<file path="src/rtl/ac97_pkg.sv">
// Shared AC97 definitions: register map, init values, scheduler states and
// the power-up init table replayed after every codec-ready assertion.
package ac97_pkg;

   localparam int AC97_ADDR_W = 7;
   localparam int AC97_DATA_W = 16;
   localparam int IDX_W       = 4;
   localparam int CNT_W       = 4;

   localparam logic [AC97_ADDR_W-1:0] AC97_REG_MASTER = 7'h02;
   localparam logic [AC97_ADDR_W-1:0] AC97_REG_LINEIN = 7'h10;
   localparam logic [AC97_ADDR_W-1:0] AC97_REG_RECSRC = 7'h1A;

   localparam logic [AC97_DATA_W-1:0] AC97_RECSRC_LINEIN = 16'h0404;
   localparam logic [AC97_DATA_W-1:0] AC97_LINEIN_VOL    = 16'h0808;
   localparam logic [AC97_DATA_W-1:0] AC97_MASTER_VOL    = 16'h0000;

   typedef enum logic [2:0] {
      ST_WAIT_RDY,
      ST_INIT,
      ST_IDLE,
      ST_ISSUE,
      ST_RD_WAIT
   } sched_state_t;

   typedef struct packed {
      logic [AC97_ADDR_W-1:0] addr;
      logic [AC97_DATA_W-1:0] data;
   } init_entry_t;

   localparam int INIT_TABLE_LEN = 3;

   localparam init_entry_t [0:INIT_TABLE_LEN-1] INIT_TABLE = '{
      '{addr: AC97_REG_RECSRC, data: AC97_RECSRC_LINEIN},
      '{addr: AC97_REG_LINEIN, data: AC97_LINEIN_VOL},
      '{addr: AC97_REG_MASTER, data: AC97_MASTER_VOL}
   };

endpackage

</file>
<file path="src/rtl/ac97_cmd_scheduler_if.sv">
// Bundles the frame-engine side (cmd/status slots) and the user request side
// of the AC97 command scheduler. master = scheduler, slave = its surroundings.
interface ac97_cmd_scheduler_if;
   import ac97_pkg::*;

   logic                   frame_start;
   logic                   codec_ready;
   logic                   sts_valid;
   logic [AC97_ADDR_W-1:0] sts_addr;
   logic [AC97_DATA_W-1:0] sts_data;

   logic                   cmd_valid;
   logic                   cmd_rw;
   logic [AC97_ADDR_W-1:0] cmd_addr;
   logic [AC97_DATA_W-1:0] cmd_data;

   logic                   req_valid;
   logic                   req_ready;
   logic                   req_rw;
   logic [AC97_ADDR_W-1:0] req_addr;
   logic [AC97_DATA_W-1:0] req_wdata;

   logic                   rsp_valid;
   logic [AC97_DATA_W-1:0] rsp_data;
   logic                   rsp_timeout;
   logic                   init_done;

   modport master (
      input  frame_start, codec_ready, sts_valid, sts_addr, sts_data,
      input  req_valid, req_rw, req_addr, req_wdata,
      output cmd_valid, cmd_rw, cmd_addr, cmd_data,
      output req_ready, rsp_valid, rsp_data, rsp_timeout, init_done
   );

   modport slave (
      output frame_start, codec_ready, sts_valid, sts_addr, sts_data,
      output req_valid, req_rw, req_addr, req_wdata,
      input  cmd_valid, cmd_rw, cmd_addr, cmd_data,
      input  req_ready, rsp_valid, rsp_data, rsp_timeout, init_done
   );

endinterface

</file>
<file path="src/rtl/ac97_init_rom.sv">
// Combinational lookup into the init table; indices past the table read as 0.
module ac97_init_rom
   import ac97_pkg::*;
(
   input  logic [IDX_W-1:0]       idx,
   output logic [AC97_ADDR_W-1:0] addr,
   output logic [AC97_DATA_W-1:0] data
);

   // Select the table entry whose position matches idx
   always_comb begin
      addr = '0;
      data = '0;
      for (int i = 0; i < INIT_TABLE_LEN; i++) begin
         if (idx == IDX_W'(i)) begin
            addr = INIT_TABLE[i].addr;
            data = INIT_TABLE[i].data;
         end
      end
   end

endmodule

</file>
<file path="src/rtl/ac97_cmd_scheduler.sv">
// Serialises all AC97 register traffic: replays the init table after codec
// ready, then issues one user read/write per frame and matches read replies.
module ac97_cmd_scheduler
   import ac97_pkg::*;
#(
   parameter int READ_TIMEOUT_FRAMES = 4,
   parameter int INIT_LEN            = 3
)
(
   input  logic                  fclk,
   input  logic                  freset,
   ac97_cmd_scheduler_if.master  bus
);

   localparam logic [IDX_W-1:0] INIT_LAST    = IDX_W'(INIT_LEN - 1);
   localparam logic [CNT_W-1:0] TIMEOUT_LAST = CNT_W'(READ_TIMEOUT_FRAMES - 1);

   sched_state_t           state_q, state_d;
   logic [IDX_W-1:0]       idx_q, idx_d;
   logic [CNT_W-1:0]       cnt_q, cnt_d;
   logic                   cmd_valid_q, cmd_valid_d;
   logic                   cmd_rw_q, cmd_rw_d;
   logic [AC97_ADDR_W-1:0] cmd_addr_q, cmd_addr_d;
   logic [AC97_DATA_W-1:0] cmd_data_q, cmd_data_d;
   logic                   req_ready_q, req_ready_d;
   logic                   rsp_valid_q, rsp_valid_d;
   logic [AC97_DATA_W-1:0] rsp_data_q, rsp_data_d;
   logic                   rsp_timeout_q, rsp_timeout_d;
   logic                   init_done_q, init_done_d;

   logic                   consume, rdy_lost, accept, sts_match, timeout_hit;
   logic [IDX_W-1:0]       rom_idx;
   logic [AC97_ADDR_W-1:0] rom_addr;
   logic [AC97_DATA_W-1:0] rom_data;

   ac97_init_rom u_rom (
      .idx  (rom_idx),
      .addr (rom_addr),
      .data (rom_data)
   );

   // Event qualifiers shared by the next-state and output logic
   always_comb begin
      consume     = bus.frame_start & cmd_valid_q;
      rdy_lost    = ~bus.codec_ready & (state_q != ST_WAIT_RDY);
      accept      = bus.req_valid & req_ready_q & (state_q == ST_IDLE);
      sts_match   = bus.sts_valid & (bus.sts_addr == cmd_addr_q);
      timeout_hit = bus.frame_start & (cnt_q == TIMEOUT_LAST);
      rom_idx     = (state_q == ST_INIT) ? idx_q + IDX_W'(1) : idx_q;
   end

   // State and datapath registers with synchronous reset
   always_ff @(posedge fclk) begin
      if (freset) begin
         state_q       <= ST_WAIT_RDY;
         idx_q         <= '0;
         cnt_q         <= '0;
         cmd_valid_q   <= 1'b0;
         cmd_rw_q      <= 1'b0;
         cmd_addr_q    <= '0;
         cmd_data_q    <= '0;
         req_ready_q   <= 1'b0;
         rsp_valid_q   <= 1'b0;
         rsp_data_q    <= '0;
         rsp_timeout_q <= 1'b0;
         init_done_q   <= 1'b0;
      end else begin
         state_q       <= state_d;
         idx_q         <= idx_d;
         cnt_q         <= cnt_d;
         cmd_valid_q   <= cmd_valid_d;
         cmd_rw_q      <= cmd_rw_d;
         cmd_addr_q    <= cmd_addr_d;
         cmd_data_q    <= cmd_data_d;
         req_ready_q   <= req_ready_d;
         rsp_valid_q   <= rsp_valid_d;
         rsp_data_q    <= rsp_data_d;
         rsp_timeout_q <= rsp_timeout_d;
         init_done_q   <= init_done_d;
      end
   end

   // Next-state: losing codec ready overrides everything else
   always_comb begin
      state_d = state_q;
      if (rdy_lost) begin
         state_d = ST_WAIT_RDY;
      end else begin
         case (state_q)
            ST_WAIT_RDY: if (bus.codec_ready) state_d = ST_INIT;
            ST_INIT:     if (consume && idx_q == INIT_LAST) state_d = ST_IDLE;
            ST_IDLE:     if (accept) state_d = ST_ISSUE;
            ST_ISSUE:    if (consume) state_d = cmd_rw_q ? ST_RD_WAIT : ST_IDLE;
            ST_RD_WAIT:  if (sts_match || timeout_hit) state_d = ST_IDLE;
            default:     state_d = ST_WAIT_RDY;
         endcase
      end
   end

   // Output/datapath: command loading, frame counting and response pulses
   always_comb begin
      idx_d         = idx_q;
      cnt_d         = cnt_q;
      cmd_valid_d   = cmd_valid_q;
      cmd_rw_d      = cmd_rw_q;
      cmd_addr_d    = cmd_addr_q;
      cmd_data_d    = cmd_data_q;
      rsp_valid_d   = 1'b0;
      rsp_data_d    = rsp_data_q;
      rsp_timeout_d = rsp_timeout_q;
      init_done_d   = init_done_q;
      req_ready_d   = (state_d == ST_IDLE);
      if (rdy_lost) begin
         cmd_valid_d = 1'b0;
         init_done_d = 1'b0;
         idx_d       = '0;
         if (state_q == ST_ISSUE || state_q == ST_RD_WAIT) begin
            rsp_valid_d   = 1'b0 | 1'b1;
            rsp_timeout_d = 1'b1;
            rsp_data_d    = '0;
         end
      end else begin
         case (state_q)
            ST_WAIT_RDY: begin
               idx_d = '0;
               if (bus.codec_ready) begin
                  cmd_valid_d = 1'b1;
                  cmd_rw_d    = 1'b0;
                  cmd_addr_d  = rom_addr;
                  cmd_data_d  = rom_data;
               end
            end
            ST_INIT: begin
               if (consume) begin
                  if (idx_q == INIT_LAST) begin
                     cmd_valid_d = 1'b0;
                     init_done_d = 1'b1;
                     idx_d       = '0;
                  end else begin
                     idx_d      = rom_idx;
                     cmd_addr_d = rom_addr;
                     cmd_data_d = rom_data;
                  end
               end
            end
            ST_IDLE: begin
               if (accept) begin
                  cmd_valid_d = 1'b1;
                  cmd_rw_d    = bus.req_rw;
                  cmd_addr_d  = bus.req_addr;
                  cmd_data_d  = bus.req_rw ? '0 : bus.req_wdata;
               end
            end
            ST_ISSUE: begin
               if (consume) begin
                  cmd_valid_d = 1'b0;
                  cnt_d       = '0;
                  if (!cmd_rw_q) begin
                     rsp_valid_d   = 1'b1;
                     rsp_timeout_d = 1'b0;
                     rsp_data_d    = '0;
                  end
               end
            end
            ST_RD_WAIT: begin
               if (sts_match) begin
                  rsp_valid_d   = 1'b1;
                  rsp_timeout_d = 1'b0;
                  rsp_data_d    = bus.sts_data;
               end else if (bus.frame_start) begin
                  cnt_d = cnt_q + CNT_W'(1);
                  if (timeout_hit) begin
                     rsp_valid_d   = 1'b1;
                     rsp_timeout_d = 1'b1;
                     rsp_data_d    = '0;
                  end
               end
            end
            default: begin
               cmd_valid_d = 1'b0;
            end
         endcase
      end
   end

   assign bus.cmd_valid   = cmd_valid_q;
   assign bus.cmd_rw      = cmd_rw_q;
   assign bus.cmd_addr    = cmd_addr_q;
   assign bus.cmd_data    = cmd_data_q;
   assign bus.req_ready   = req_ready_q;
   assign bus.rsp_valid   = rsp_valid_q;
   assign bus.rsp_data    = rsp_data_q;
   assign bus.rsp_timeout = rsp_timeout_q;
   assign bus.init_done   = init_done_q;

endmodule

</file>
<file path="src/flat_wrapper.sv">
// flat-port wrapper written by rule: the top's interface ports become plain ports
module ac97_cmd_scheduler_flat import ac97_pkg::*;
#(
   parameter int READ_TIMEOUT_FRAMES = 4,
   parameter int INIT_LEN            = 3
)
  (fclk, freset, bus_frame_start, bus_codec_ready, bus_sts_valid, bus_sts_addr, bus_sts_data, bus_req_valid, bus_req_rw, bus_req_addr, bus_req_wdata, bus_cmd_valid, bus_cmd_rw, bus_cmd_addr, bus_cmd_data, bus_req_ready, bus_rsp_valid, bus_rsp_data, bus_rsp_timeout, bus_init_done);
  ac97_cmd_scheduler_if bus_i ();
  input  logic fclk;
  input  logic freset;
  input wire logic [$bits(bus_i.frame_start)-1:0] bus_frame_start;
  input wire logic [$bits(bus_i.codec_ready)-1:0] bus_codec_ready;
  input wire logic [$bits(bus_i.sts_valid)-1:0] bus_sts_valid;
  input wire logic [$bits(bus_i.sts_addr)-1:0] bus_sts_addr;
  input wire logic [$bits(bus_i.sts_data)-1:0] bus_sts_data;
  input wire logic [$bits(bus_i.req_valid)-1:0] bus_req_valid;
  input wire logic [$bits(bus_i.req_rw)-1:0] bus_req_rw;
  input wire logic [$bits(bus_i.req_addr)-1:0] bus_req_addr;
  input wire logic [$bits(bus_i.req_wdata)-1:0] bus_req_wdata;
  output wire logic [$bits(bus_i.cmd_valid)-1:0] bus_cmd_valid;
  output wire logic [$bits(bus_i.cmd_rw)-1:0] bus_cmd_rw;
  output wire logic [$bits(bus_i.cmd_addr)-1:0] bus_cmd_addr;
  output wire logic [$bits(bus_i.cmd_data)-1:0] bus_cmd_data;
  output wire logic [$bits(bus_i.req_ready)-1:0] bus_req_ready;
  output wire logic [$bits(bus_i.rsp_valid)-1:0] bus_rsp_valid;
  output wire logic [$bits(bus_i.rsp_data)-1:0] bus_rsp_data;
  output wire logic [$bits(bus_i.rsp_timeout)-1:0] bus_rsp_timeout;
  output wire logic [$bits(bus_i.init_done)-1:0] bus_init_done;
  assign bus_i.frame_start = bus_frame_start;
  assign bus_i.codec_ready = bus_codec_ready;
  assign bus_i.sts_valid = bus_sts_valid;
  assign bus_i.sts_addr = bus_sts_addr;
  assign bus_i.sts_data = bus_sts_data;
  assign bus_i.req_valid = bus_req_valid;
  assign bus_i.req_rw = bus_req_rw;
  assign bus_i.req_addr = bus_req_addr;
  assign bus_i.req_wdata = bus_req_wdata;
  assign bus_cmd_valid = bus_i.cmd_valid;
  assign bus_cmd_rw = bus_i.cmd_rw;
  assign bus_cmd_addr = bus_i.cmd_addr;
  assign bus_cmd_data = bus_i.cmd_data;
  assign bus_req_ready = bus_i.req_ready;
  assign bus_rsp_valid = bus_i.rsp_valid;
  assign bus_rsp_data = bus_i.rsp_data;
  assign bus_rsp_timeout = bus_i.rsp_timeout;
  assign bus_init_done = bus_i.init_done;
  ac97_cmd_scheduler #(.READ_TIMEOUT_FRAMES(READ_TIMEOUT_FRAMES), .INIT_LEN(INIT_LEN)) u_core (.fclk(fclk), .freset(freset), .bus(bus_i));
endmodule
</file>
<file path="config.mk">
export PLATFORM = ihp-sg13g2
export DESIGN_NAME = ac97_cmd_scheduler_flat
export DESIGN_NICKNAME = d
export VERILOG_FILES = /design/src/rtl/ac97_pkg.sv /design/src/rtl/ac97_cmd_scheduler_if.sv /design/src/rtl/ac97_init_rom.sv /design/src/rtl/ac97_cmd_scheduler.sv /design/src/flat_wrapper.sv
export SDC_FILE = /design/constraint.sdc
export NUM_CORES = 1
export LEC_CHECK = 0
export ABC_AREA = 1
export BUFFER_PORTS_ARGS = -buffer_cell sg13g2_buf_2
export CORE_MARGIN = 20
export CORE_UTILIZATION = 38
export CTS_CLUSTER_SIZE = 7
export DETAILED_ROUTE_END_ITERATION = 6
export GPL_TIMING_DRIVEN = 1
export HOLD_SLACK_MARGIN = 0.05
export RECOVER_POWER = 25
export SLEW_MARGIN = 10
export SYNTH_ARGS = -nofsm -noshare
export SYNTH_HDL_FRONTEND = slang
export SYNTH_HIERARCHICAL = 1
export SYNTH_SLANG_ARGS = --single-unit
</file>
<file path="constraint.sdc">
create_clock -name fclk -period 1.5 [get_ports fclk]
set_input_delay 0.225 -clock fclk [delete_from_list [all_inputs] [get_ports fclk]]
set_output_delay 0.225 -clock fclk [all_outputs]
set_load 0.05 [all_outputs]
</file>
==> results of run 1 <==
-- cell usage in the layout (no fill, tap or decap), drive strengths merged, types with 19 or more instances in the layout --
master  Yosys  final
buf        42    151
o21ai      68     68
nand2      59     59
tiehi       1     56
dfrbpq     56     56
inv        52     52
a21oi      47     47
nand3      43     43
nor2       30     30
nor2b      27     27
nand2b     19     19
-- cell usage after synthesis --
cell type	number	area, um2
buf_2	6	54.43
a21oi_1	47	426.4
nand2b_2	9	130.6
nand4_1	2	21.77
dfrbpq_1	56	2743
buf_1	35	254.0
inv_1	50	272.2
nand2b_1	10	90.72
nor3_1	10	90.72
and2_1	1	9.072
nor3_2	1	16.33
nand3_1	43	390.1
nor4_1	1	10.89
xnor2_1	5	72.58
nor2b_1	25	226.8
nor2_2	5	54.43
xor2_1	2	29.03
o21ai_1	68	616.9
tiehi	1	7.258
nor2_1	25	181.4
buf_8	1	23.59
tielo	1	7.258
nor2b_2	2	25.40
nand2_1	56	406.4
nand3b_1	2	25.40
a22oi_1	1	10.85
nand2_2	3	32.66
inv_2	2	14.52
-- layer usage --
metal / global-route usage / vias up / wire, um
Metal1: - / 1843 / -
Metal2: 0.1572 / 1457 / 6992
Metal3: 0.1061 / 34 / 6008
Metal4: 0 / 0 / 149
Metal5: 0 / - / 0
-- power groups by stage --
stage / clock (W) / combinational (W) / sequential [W]
4_1_cts: 0.000560 / 0.00166 / 0.00258
3_3_place_gp: 0 / 0.00163 / 0.00261
2_1_floorplan: 0 / 0.000826 / 0.00295
5_1_grt: 0.000619 / 0.00182 / 0.00261
6_report: 0.000531 / 0.00165 / 0.00258
3_5_place_dp: 0 / 0.00165 / 0.00261
-- flip-flops by register name, indices dropped and copies added, names as in the netlist --
name                    count
u_core/cnt_q                4
u_core/bus.init_done        1
u_core/bus.cmd_addr         7
u_core/bus.rsp_valid        1
u_core/bus.rsp_timeout      1
u_core/bus.cmd_rw           1
u_core/bus.cmd_valid        1
u_core/bus.cmd_data        16
u_core/state_q              3
u_core/idx_q                4
u_core/bus.rsp_data        16
u_core/bus.req_ready        1
-- worst max-delay path by stage --
stage	endpoint	start	slack, ns	cells past startpoint
finish	u_core/bus.cmd_data[6]$_SDFFE_PP0P_	u_core/state_q[0]$_SDFF_PP0_	0.16	9
global route	u_core/bus.rsp_data[2]$_SDFFE_PP0P_	u_core/bus.cmd_addr[4]$_SDFFE_PP0P_	0.006	12
CTS	u_core/bus.cmd_data[13]$_SDFFE_PP0P_	u_core/state_q[0]$_SDFF_PP0_	0.02	9
detailed placement	u_core/bus.cmd_data[14]$_SDFFE_PP0P_	u_core/state_q[0]$_SDFF_PP0_	0.06	9
global placement	u_core/bus.cmd_data[13]$_SDFFE_PP0P_	bus_frame_start	0.05	9
floorplan	u_core/bus.rsp_data[10]$_SDFFE_PP0P_	u_core/bus.cmd_addr[6]$_SDFFE_PP0P_	0.13	11
-- layout make-up --
type,instances,share of cell area
tie cells,72,0.06715
flip-flops and latches,56,0.3528
multi-input cells,318,0.3714
repair buffers,142,0.1550
clock buffers,9,0.01679
inverters,52,0.03684
-- through the flow --
stage	cell area [um2]	total power, W
3_3_place_gp	7650	0.004238
5_1_grt	7782	0.005043
4_1_cts	7780	0.004800
2_1_floorplan	6753	0.003774
3_5_place_dp	7650	0.004264
6_report	7782	0.004758
-- logic make-up (layout without fill, tap and decap cells) --
kind of cell / after synthesis / after routing / synth area share
and+or+nand+nor: 195 / 195 / 0.2743
AOI/OAI and AO/OA: 116 / 116 / 0.1688
buffers and inverters: 94 / 203 / 0.09907
DFF: 56 / 56 / 0.4393
xor gates and xnor gates: 7 / 7 / 0.01627
other: 2 / 72 / 0.002324
-- timing repair --
item	CTS	global route
resized for setup	0	16
endpoints found under the hold margin	0	0
setup endpoints to repair	0	41
setup buffers	0	0
==> results by group, run 1 <==
Power
  • Sw Share: 0.3254
  • Power share of the combinational group: 0.347
  • Clk pwr share: 0.112
  • Pleak: 532.4 nW
  • Net Sw Power: 0.001548 W
  • Internal power: 0.003209 W
  • VDD IR max: 6.011 mV
  • PD cells: 611.4 mW/mm2
  • Flop pwr share: 0.542

STA
  • Unrepaired setup endpoints after global routing: false
  • TNS Setup: 0 ns
  • Slew Viols, Final: 0
  • Worst-Margin Slew: just under 0.3 ns
  • Fin. Hold Viols: 0
  • Worst Setup Slack, final: 0.1564 ns
  • Clock skew: 0.005073 ns
  • Post-route clock period utilization: 0.8958
  • Relative slew slack: 0.8837
  • Max-fanout violation count: 0
  • Crit path time final: about 1.3 ns
  • Hold_ws: ~0.14 ns
  • Fmax: 0.7443 GHz
  • Final setup fails: 0

Die
  • Die Span X: ~170 um
  • DIE AREA: roughly 0.028 mm2
  • Vert. Die Dim: ~170 um
  • Initial core utilization: 0.3921
  • Row count: 33
  • # IOs: ~100
  • Well-Tap Cells: 0
  • Core footprint: 0.01593 mm2

Finish
  • Final Non-Filler Cells: 649
  • Multi-input logic area: 0.002890 mm2
  • Ant diodes: 0
  • FF+latch area: 0.002745 mm2
  • Share of cells above drive strength 1: 0.1911
  • Area growth syn-to-layout: 24.61%
  • Final core occ: 0.4886
  • Filler Cell Count: a little over 1k
  • Nets: 704

CTS
  • Worst-Skew Late Latency: 0.24 ns
  • Clk sinks: 56
  • Bufs on Longest Clock Path: 2
  • Clock-pin slew on the worst setup and hold paths: 0.05 ns
  • Hold_buf cts: 0
  • Clock H-tree levels: 3
  • CTS tree: built
  • Root buffer cell: buf_4
  • Total CTS buffers: 9

Critical path
  • Crit path largest cell delay: 0.23 ns
  • Most frequent CP cell: nand2_1
  • Critical Path RT: 1.62 ns
  • Crit path kind: register to register
  • Cells on worst reg2reg path: 9
  • Worst path top cell family by delay: simple AND/OR/NAND/NOR gates
  • Flop2flop setup slack: approximately 0.16 ns
  • Setup crit start kind: register
  • Crit path DAT: 1.46 ns
  • Slowest cell on crit path: dfrbpq_1
  • Worst path cell trace: nor2_2 > nand2_1 > nand2_1 > o21ai_1 > nor4_2 > buf_8 > buf_2 > buf_1 > a21oi_1
  • RR Endpoint: u_core/bus.cmd_data[6]$_SDFFE_PP0P_
  • Worst r2r src: u_core/state_q[0]$_SDFF_PP0_
  • Buf+Inv Stages, Crit Path: 3
  • Crit. End Element: register
  • Worst Path Max Fanout: 8

Place
  • Buffers on Ports: 97
  • Dpl ws: between 0.06 and 0.07 ns
  • GP Congestion: 0.5355
  • Post-DP HPWL: 10.84 mm
  • Placed Cells: 640

Route
  • Routed vias: 3334
  • Routed len/inst: ~20 um
  • DRC viols: 0
  • First-pass DRT Iterations: 4
  • Initial DRC count: between 90 and 100
  • Routed Antenna Nets: 0
  • Total Wirelength: 13.15 mm
  • Vias per cell: 5.137

Worst hold path
  • Hold crit path type: input pin to register
  • Min-Delay Path Depth: 2
  • Worst Hold Path EP: u_core/bus.rsp_valid$_SDFF_PP0_
  • HP Start: freset

Logic synthesis
  • Ys Warns: 5
  • Synth unique cells: 28
  • Seq/Total Area, Yosys: 0.4393
  • Mapped cell area: between 0.006 and 0.007 mm2
  • Syn Inst Count: 470
  • Synth Register Bits: 56
  • Mapped Avg Cell Area: about 13 um2

Global route
  • Antenna violations before repair: 0
  • Tot GR Track Use: 0.06436
  • First-pass GRT wire length: around 21 mm
  • Number of global-route vias before repair: 3510
  • Grt ovf: 0
  • Largest net degree at the start of global routing: 9

Job
  • MaxCap Viol Count: 0

Status
  • Status: completed
Power figures use the tool's default switching activity.
==> run 2: changes to the inputs <==
- clock period: 1.5 -> 1.3 ns (I/O delays scaled with it)
==> run 2 against run 1 <==
- worst hold slack worse by 0.038 ns
- maximum frequency up 5.8%
- first-iteration DRC count up 79%
- cell count up 8.0%
- final area up 9.9%
- routed wire length up 9.9%
- die area unchanged
- worst setup slack worse by 0.13 ns
- utilization up 4.8 points
- count of clock-buffer cells in the layout up 7
- sequential share of layout area down 3.0 points
- largest power group unchanged
- highest routed layer unchanged
==> results by group, run 2 (same netlist as run 1, synthesis figures left out) <==
Finish
  • Area growth syn-to-layout: 36.90%
  • Most frequent cells in the layout: buf_2, buf_1, o21ai_1, tiehi, nand2_1
  • FF+latch area: 0.002763 mm2
  • Share of cells above drive strength 1: 0.2725
  • Final core occ: 0.5368
  • Ant diodes: 0
  • Filler Cell Count: between 900 and 1k
  • Nets: 749
  • Multi-input logic area: about 0.0030 mm2
  • Leading cell type in the layout, fill and taps excluded: buf_2

Die
  • Core footprint: 0.01593 mm2
  • Row count: 33
  • Die Span X: 168.2 um
  • # IOs: 98
  • Vert. Die Dim: 168.2 um
  • Initial core utilization: 0.3921
  • DIE AREA: 0.02829 mm2
  • Well-Tap Cells: 0

Power
  • Power share of the combinational group: 0.387
  • Internal power: 0.004019 W
  • Sw Share: 0.3280
  • VDD IR max: 10.34 mV
  • Clk pwr share: 0.119
  • Pleak: 492.4 nW
  • Flop pwr share: 0.494
  • PD cells: roughly 700 mW/mm2
  • Net Sw Power: 0.001961 W

STA
  • Relative slew slack: 0.8731
  • Slew Viols, Final: 0
  • Fin. Hold Viols: 0
  • Worst-Margin Slew: 0.3181 ns
  • Fmax: 0.7874 GHz
  • Final setup fails: 0
  • Post-route clock period utilization: 0.9769
  • Clock skew: about 0.0057 ns
  • Hold_ws: 0.09780 ns
  • Max-fanout violation count: 0
  • Unrepaired setup endpoints after global routing: true
  • Crit path time final: 1.270 ns

Critical path
  • RR Endpoint: u_core/bus.rsp_data[1]$_SDFFE_PP0P_
  • Crit path largest cell delay: about 0.21 ns
  • Critical path capture point: u_core/bus.rsp_data[1]$_SDFFE_PP0P_
  • Worst Path Max Fanout: 8
  • Worst setup path start: u_core/bus.cmd_addr[4]$_SDFFE_PP0P_
  • Worst r2r src: u_core/bus.cmd_addr[4]$_SDFFE_PP0P_
  • Crit. End Element: register
  • Critical Path RT: 1.42 ns
  • Crit path kind: register to register
  • Setup crit start kind: register
  • Cells on worst reg2reg path: 14
  • Crit path DAT: 1.39 ns
  • Worst path cell trace: inv_4 > nor2_2 > nor2_2 > nand2_2 > nor2_2 > nand2_2 > buf_1 > nand2_2 > nand2_2 > nand2_2 > nand2_2 > buf_8 > nand2b_1 > nor2b_1
  • Slowest cell on crit path: dfrbpq_2
  • Flop2flop setup slack: 0.03 ns
  • Most frequent CP cell: nand2_2

Route
  • Highest metal used: Metal4
  • Total Wirelength: 14.45 mm
  • DRC viols: 0
  • WL Metal4: 487 um
  • Metal3 WL post-DR: 6.226 mm
  • Metal2 wire length: 7.736 mm
  • Routed Antenna Nets: 0
  • Initial DRC count: 170
  • Routed vias: around 3.6k
  • Vias per cell: 5.147
  • Routed len/inst: around 21 um
  • First-pass DRT Iterations: 4

CTS
  • Total CTS buffers: 9
  • Worst-Skew Late Latency: 0.24 ns
  • Hold_buf cts: 0
  • Root buffer cell: buf_4
  • Clock H-tree levels: 3
  • CTS tree: built
  • Bufs on Longest Clock Path: 2
  • Clock-pin slew on the worst setup and hold paths: 0.06 ns
  • Clk sinks: 56

Worst hold path
  • Hold crit path type: input pin to register
  • HP Start: freset

Global route
  • Grt ovf: 0
  • First-pass GRT wire length: between 20 and 25 mm
  • Largest net degree at the start of global routing: 9
  • Tot GR Track Use: 0.06604
  • Antenna violations before repair: 0
  • Number of global-route vias before repair: 3637

Place
  • Buffers on Ports: 97
  • GP Congestion: 0.5410
  • Post-DP HPWL: 11.25 mm

Job
  • MaxCap Viol Count: 0

Status
  • Status: completed
[run 2: power by group through the flow]
stage / clock, W / combinational, W / sequential, W
4_1_cts: 0.000748 / 0.00205 / 0.00297
3_5_place_dp: 0 / 0.00203 / 0.00301
3_3_place_gp: 0 / 0.00199 / 0.00300
5_1_grt: 0.000801 / 0.00250 / 0.00298
6_report: 0.000713 / 0.00231 / 0.00295
2_1_floorplan: 0 / 0.000952 / 0.00342
[run 2: repair_timing]
item	4_1_cts	5_1_grt
setup buffers	1	27
endpoints found under the setup margin	26	48
pin swaps	1	29
gates resized for setup	9	64
endpoints found under the hold margin	0	0
[run 2: layout make-up]
class / instances / share of cell area
timing repair buffer: 187 / 0.2071
multi-input combinational: 318 / 0.3517
clock buffer: 16 / 0.02122
inverter: 52 / 0.03565
tie: 72 / 0.06112
sequential: 56 / 0.3232
[run 2: how the worst min path moves through the flow]
stage | endpoint | cells past startpoint
6_report | u_core/bus.rsp_valid$_SDFF_PP0_ | 2
5_1_grt | u_core/bus.rsp_valid$_SDFF_PP0_ | 2
4_1_cts | u_core/bus.rsp_valid$_SDFF_PP0_ | 2
3_5_place_dp | u_core/cnt_q[2]$_SDFFE_PP0P_ | 2
3_3_place_gp | u_core/cnt_q[2]$_SDFFE_PP0P_ | 2
2_1_floorplan | u_core/cnt_q[0]$_SDFFE_PP0P_ | 2
[run 2: through the flow]
stage	area [um2]	setup WS, ns	cells	power, W	setup TNS, ns
floorplan	6766	0.03038	540	0.004372	0
global placement	7893	-0.01737	659	0.004991	-0.1255
detailed placement	7893	-0.04538	659	0.005035	-0.3312
CTS	8139	0.005486	676	0.005773	0
global route	8549	-0.06664	701	0.006277	-1.356
finish	8549	0.03001	701	0.005981	0
[run 2: worst max-delay path, delay by kind of cell, from the launching register on]
kind	cells	cell delay, ns
buffers and inverters	3	0.25
AND/OR/NAND/NOR	11	0.67
flip-flops	1	0.21
[run 2: metal layers]
metal / vias to the layer above / track usage
Metal1: 1944 / -
Metal2: 1571 / 0.1651
Metal3: 93 / 0.1055
Metal4: 0 / 0.0006448
Metal5: - / 0
==> run 3: changes to the inputs <==
- RECOVER_POWER: 25 -> unset
- clock period: 1.3 -> 1.05 ns (I/O delays scaled with it)
==> run 3 against run 2 <==
- sequential power rose by 24%
- clock skew rose by 0.00094 ns
- the run now ends with setup timing unresolved
- via count rose by 1.7%
- highest routed layer unchanged
- clock power rose by 24%
- critical endpoint is now u_core/bus.rsp_data[7]$_SDFFE_PP0P_
- utilization rose by 4.7 points
- non-clock buffer count rose by 62
- count of clock-buffer cells in the layout did not move
==> results by group, run 3 (same netlist as run 1, synthesis figures left out) <==
Worst hold path
  • Min-Delay Path Depth: 3
  • Worst Hold Path EP: u_core/bus.cmd_addr[4]$_SDFFE_PP0P_
  • Hold crit path type: input pin to register
  • HP Start: bus_req_addr[4]

Die
  • Die Span X: 168.2 um
  • Well-Tap Cells: 0
  • Vert. Die Dim: 168.2 um
  • Row count: 33
  • Initial core utilization: 0.3921
  • # IOs: 98
  • Core footprint: 0.01593 mm2
  • DIE AREA: around 0.028 mm2

CTS
  • Clock-pin slew on the worst setup and hold paths: ~0.06 ns
  • CTS tree: built
  • Worst-Skew Late Latency: between 0.2 and 0.25 ns
  • Bufs on Longest Clock Path: 2
  • Root buffer cell: buf_4
  • Clock H-tree levels: 3
  • Clk sinks: 56
  • Total CTS buffers: 9
  • Hold_buf cts: 0

Route
  • Routed len/inst: 19.43 um
  • Vias per cell: 4.811
  • First-pass DRT Iterations: 4
  • Routed vias: 3671
  • Initial DRC count: approximately 150
  • DRC viols: 0
  • Routed Antenna Nets: 0
  • Total Wirelength: 14.82 mm

Critical path
  • Critical Path RT: around 1.2 ns
  • Flop2flop setup slack: -0.18 ns
  • Crit path kind: register to register
  • Cells on worst reg2reg path: 11
  • Worst r2r src: u_core/state_q[1]$_SDFF_PP0_
  • Crit. End Element: register
  • Worst Path Max Fanout: 4
  • Setup crit start kind: register
  • RR Endpoint: u_core/bus.rsp_data[7]$_SDFFE_PP0P_
  • Crit path DAT: 1.35 ns

Power
  • Clk pwr share: 0.111
  • Net Sw Power: 0.002537 W
  • Internal power: 0.005457 W
  • Power share of the combinational group: 0.432
  • Sw Share: 0.3173
  • PD cells: 860.2 mW/mm2
  • VDD IR max: around 18 mV
  • Pleak: about 470 nW
  • Flop pwr share: 0.457

Global route
  • Tot GR Track Use: 0.06967
  • GRT Metal4 Usage: 0.0004836
  • Metal3 global-route usage: 0.1121
  • Grt Metal2 use: 0.1733
  • Antenna violations before repair: 0
  • Largest net degree at the start of global routing: 9
  • First-pass GRT wire length: ~23 mm
  • Grt ovf: 0
  • Number of global-route vias before repair: 3744
  • GR peak layer: Metal2

STA
  • Fin. Hold Viols: 0
  • Worst-Margin Slew: 0.1988 ns
  • TNS Setup: -6.373 ns
  • Final setup fails: 52
  • Hold_ws: around 0.12 ns
  • Max-fanout violation count: 0
  • Clock skew: 0.006603 ns
  • Slew Viols, Final: 0
  • Relative slew slack: 0.9207
  • Fmax: about 0.82 GHz
  • Post-route clock period utilization: 1.167
  • Crit path time final: 1.225 ns
  • Worst Setup Slack, final: -0.1754 ns
  • Unrepaired setup endpoints after global routing: true

Place
  • Post-DP HPWL: 12.02 mm
  • GP Congestion: around 0.55
  • Placed Cells: 723
  • Buffers on Ports: 97

Status
  • Failing checks: setup timing
  • Status: finished, violations left

Finish
  • Final Non-Filler Cells: 763
  • Leading cell type in the layout, fill and taps excluded: buf_2
  • Ant diodes: 0
  • Share of cells above drive strength 1: 0.3224
  • Area growth syn-to-layout: 48.81%
  • Most frequent cells in the layout: buf_2, buf_1, o21ai_1, tiehi
  • Nets: ~810

Job
  • MaxCap Viol Count: 0
==> run 3: area by class of cell <==
type                    instances  area, um2
multi-input cells             318       3065
clock buffers                  16      181.4
repair buffers                249       2444
inverters                      52      313.9
flip-flops and latches         56       2767
tie cells                      72      522.5
fillers                       917       6633
==> run 3: critical path, cell delays in order (launching register included) <==
cell	delay (ns)
dfrbpq_2	0.21
buf_1	0.09
nor3_2	0.13
inv_2	0.06
buf_1	0.08
nor3_2	0.11
nor2_2	0.09
buf_8	0.10
buf_8	0.07
nand3_1	0.04
nand2_1	0.06
nor2b_1	0.07
==> run 3: how the worst max path moves through the flow <==
stage,startpoint,to,slack (ns),cells past startpoint
6_report,u_core/state_q[1]$_SDFF_PP0_,u_core/bus.rsp_data[7]$_SDFFE_PP0P_,-0.18,11
5_1_grt,u_core/state_q[0]$_SDFF_PP0_,u_core/bus.rsp_data[7]$_SDFFE_PP0P_,-0.28,12
4_1_cts,u_core/state_q[0]$_SDFF_PP0_,u_core/bus.rsp_data[10]$_SDFFE_PP0P_,-0.16,12
3_5_place_dp,bus_sts_addr[0],u_core/bus.rsp_data[7]$_SDFFE_PP0P_,-0.22,14
3_3_place_gp,bus_sts_addr[0],u_core/bus.rsp_data[13]$_SDFFE_PP0P_,-0.19,14
2_1_floorplan,u_core/bus.cmd_addr[6]$_SDFFE_PP0P_,u_core/bus.rsp_data[10]$_SDFFE_PP0P_,-0.21,11
==> run 3: per-layer routing <==
layer	vias up	wire length, um
Metal1	2080	-
Metal2	1563	8126
Metal3	28	6540
Metal4	0	154
Metal5	-	0
==> run 3: metrics by stage <==
stage | cell area (um2) | setup WS (ns) | total power [W] | utilization
after global placement | 8517 | -0.1850 | 0.006559 | 0.5347
after detailed placement | 8517 | -0.2151 | 0.006609 | 0.5347
final | 9293 | -0.1754 | 0.007994 | 0.5835
after global routing | 9293 | -0.2758 | 0.008446 | 0.5835
after floorplan | 6911 | -0.2102 | 0.005549 | -
after CTS | 9108 | -0.1608 | 0.007863 | 0.5719
==> run 3: power groups by stage <==
stage	clock network [W]	registers [W]	logic (W)
2_1_floorplan	0	0.00425	0.00130
3_3_place_gp	0	0.00369	0.00287
3_5_place_dp	0	0.00370	0.00291
4_1_cts	0.000931	0.00365	0.00328
5_1_grt	0.00101	0.00368	0.00375
6_report	0.000887	0.00365	0.00345
==> run 3: repair_timing <==
| item | in CTS | in global routing |
|---|---|---|
| endpoints found under the setup margin | 53 | 55 |
| resized for setup | 39 | 34 |
| pin swaps | 14 | 18 |
| setup buffers | 19 | 7 |
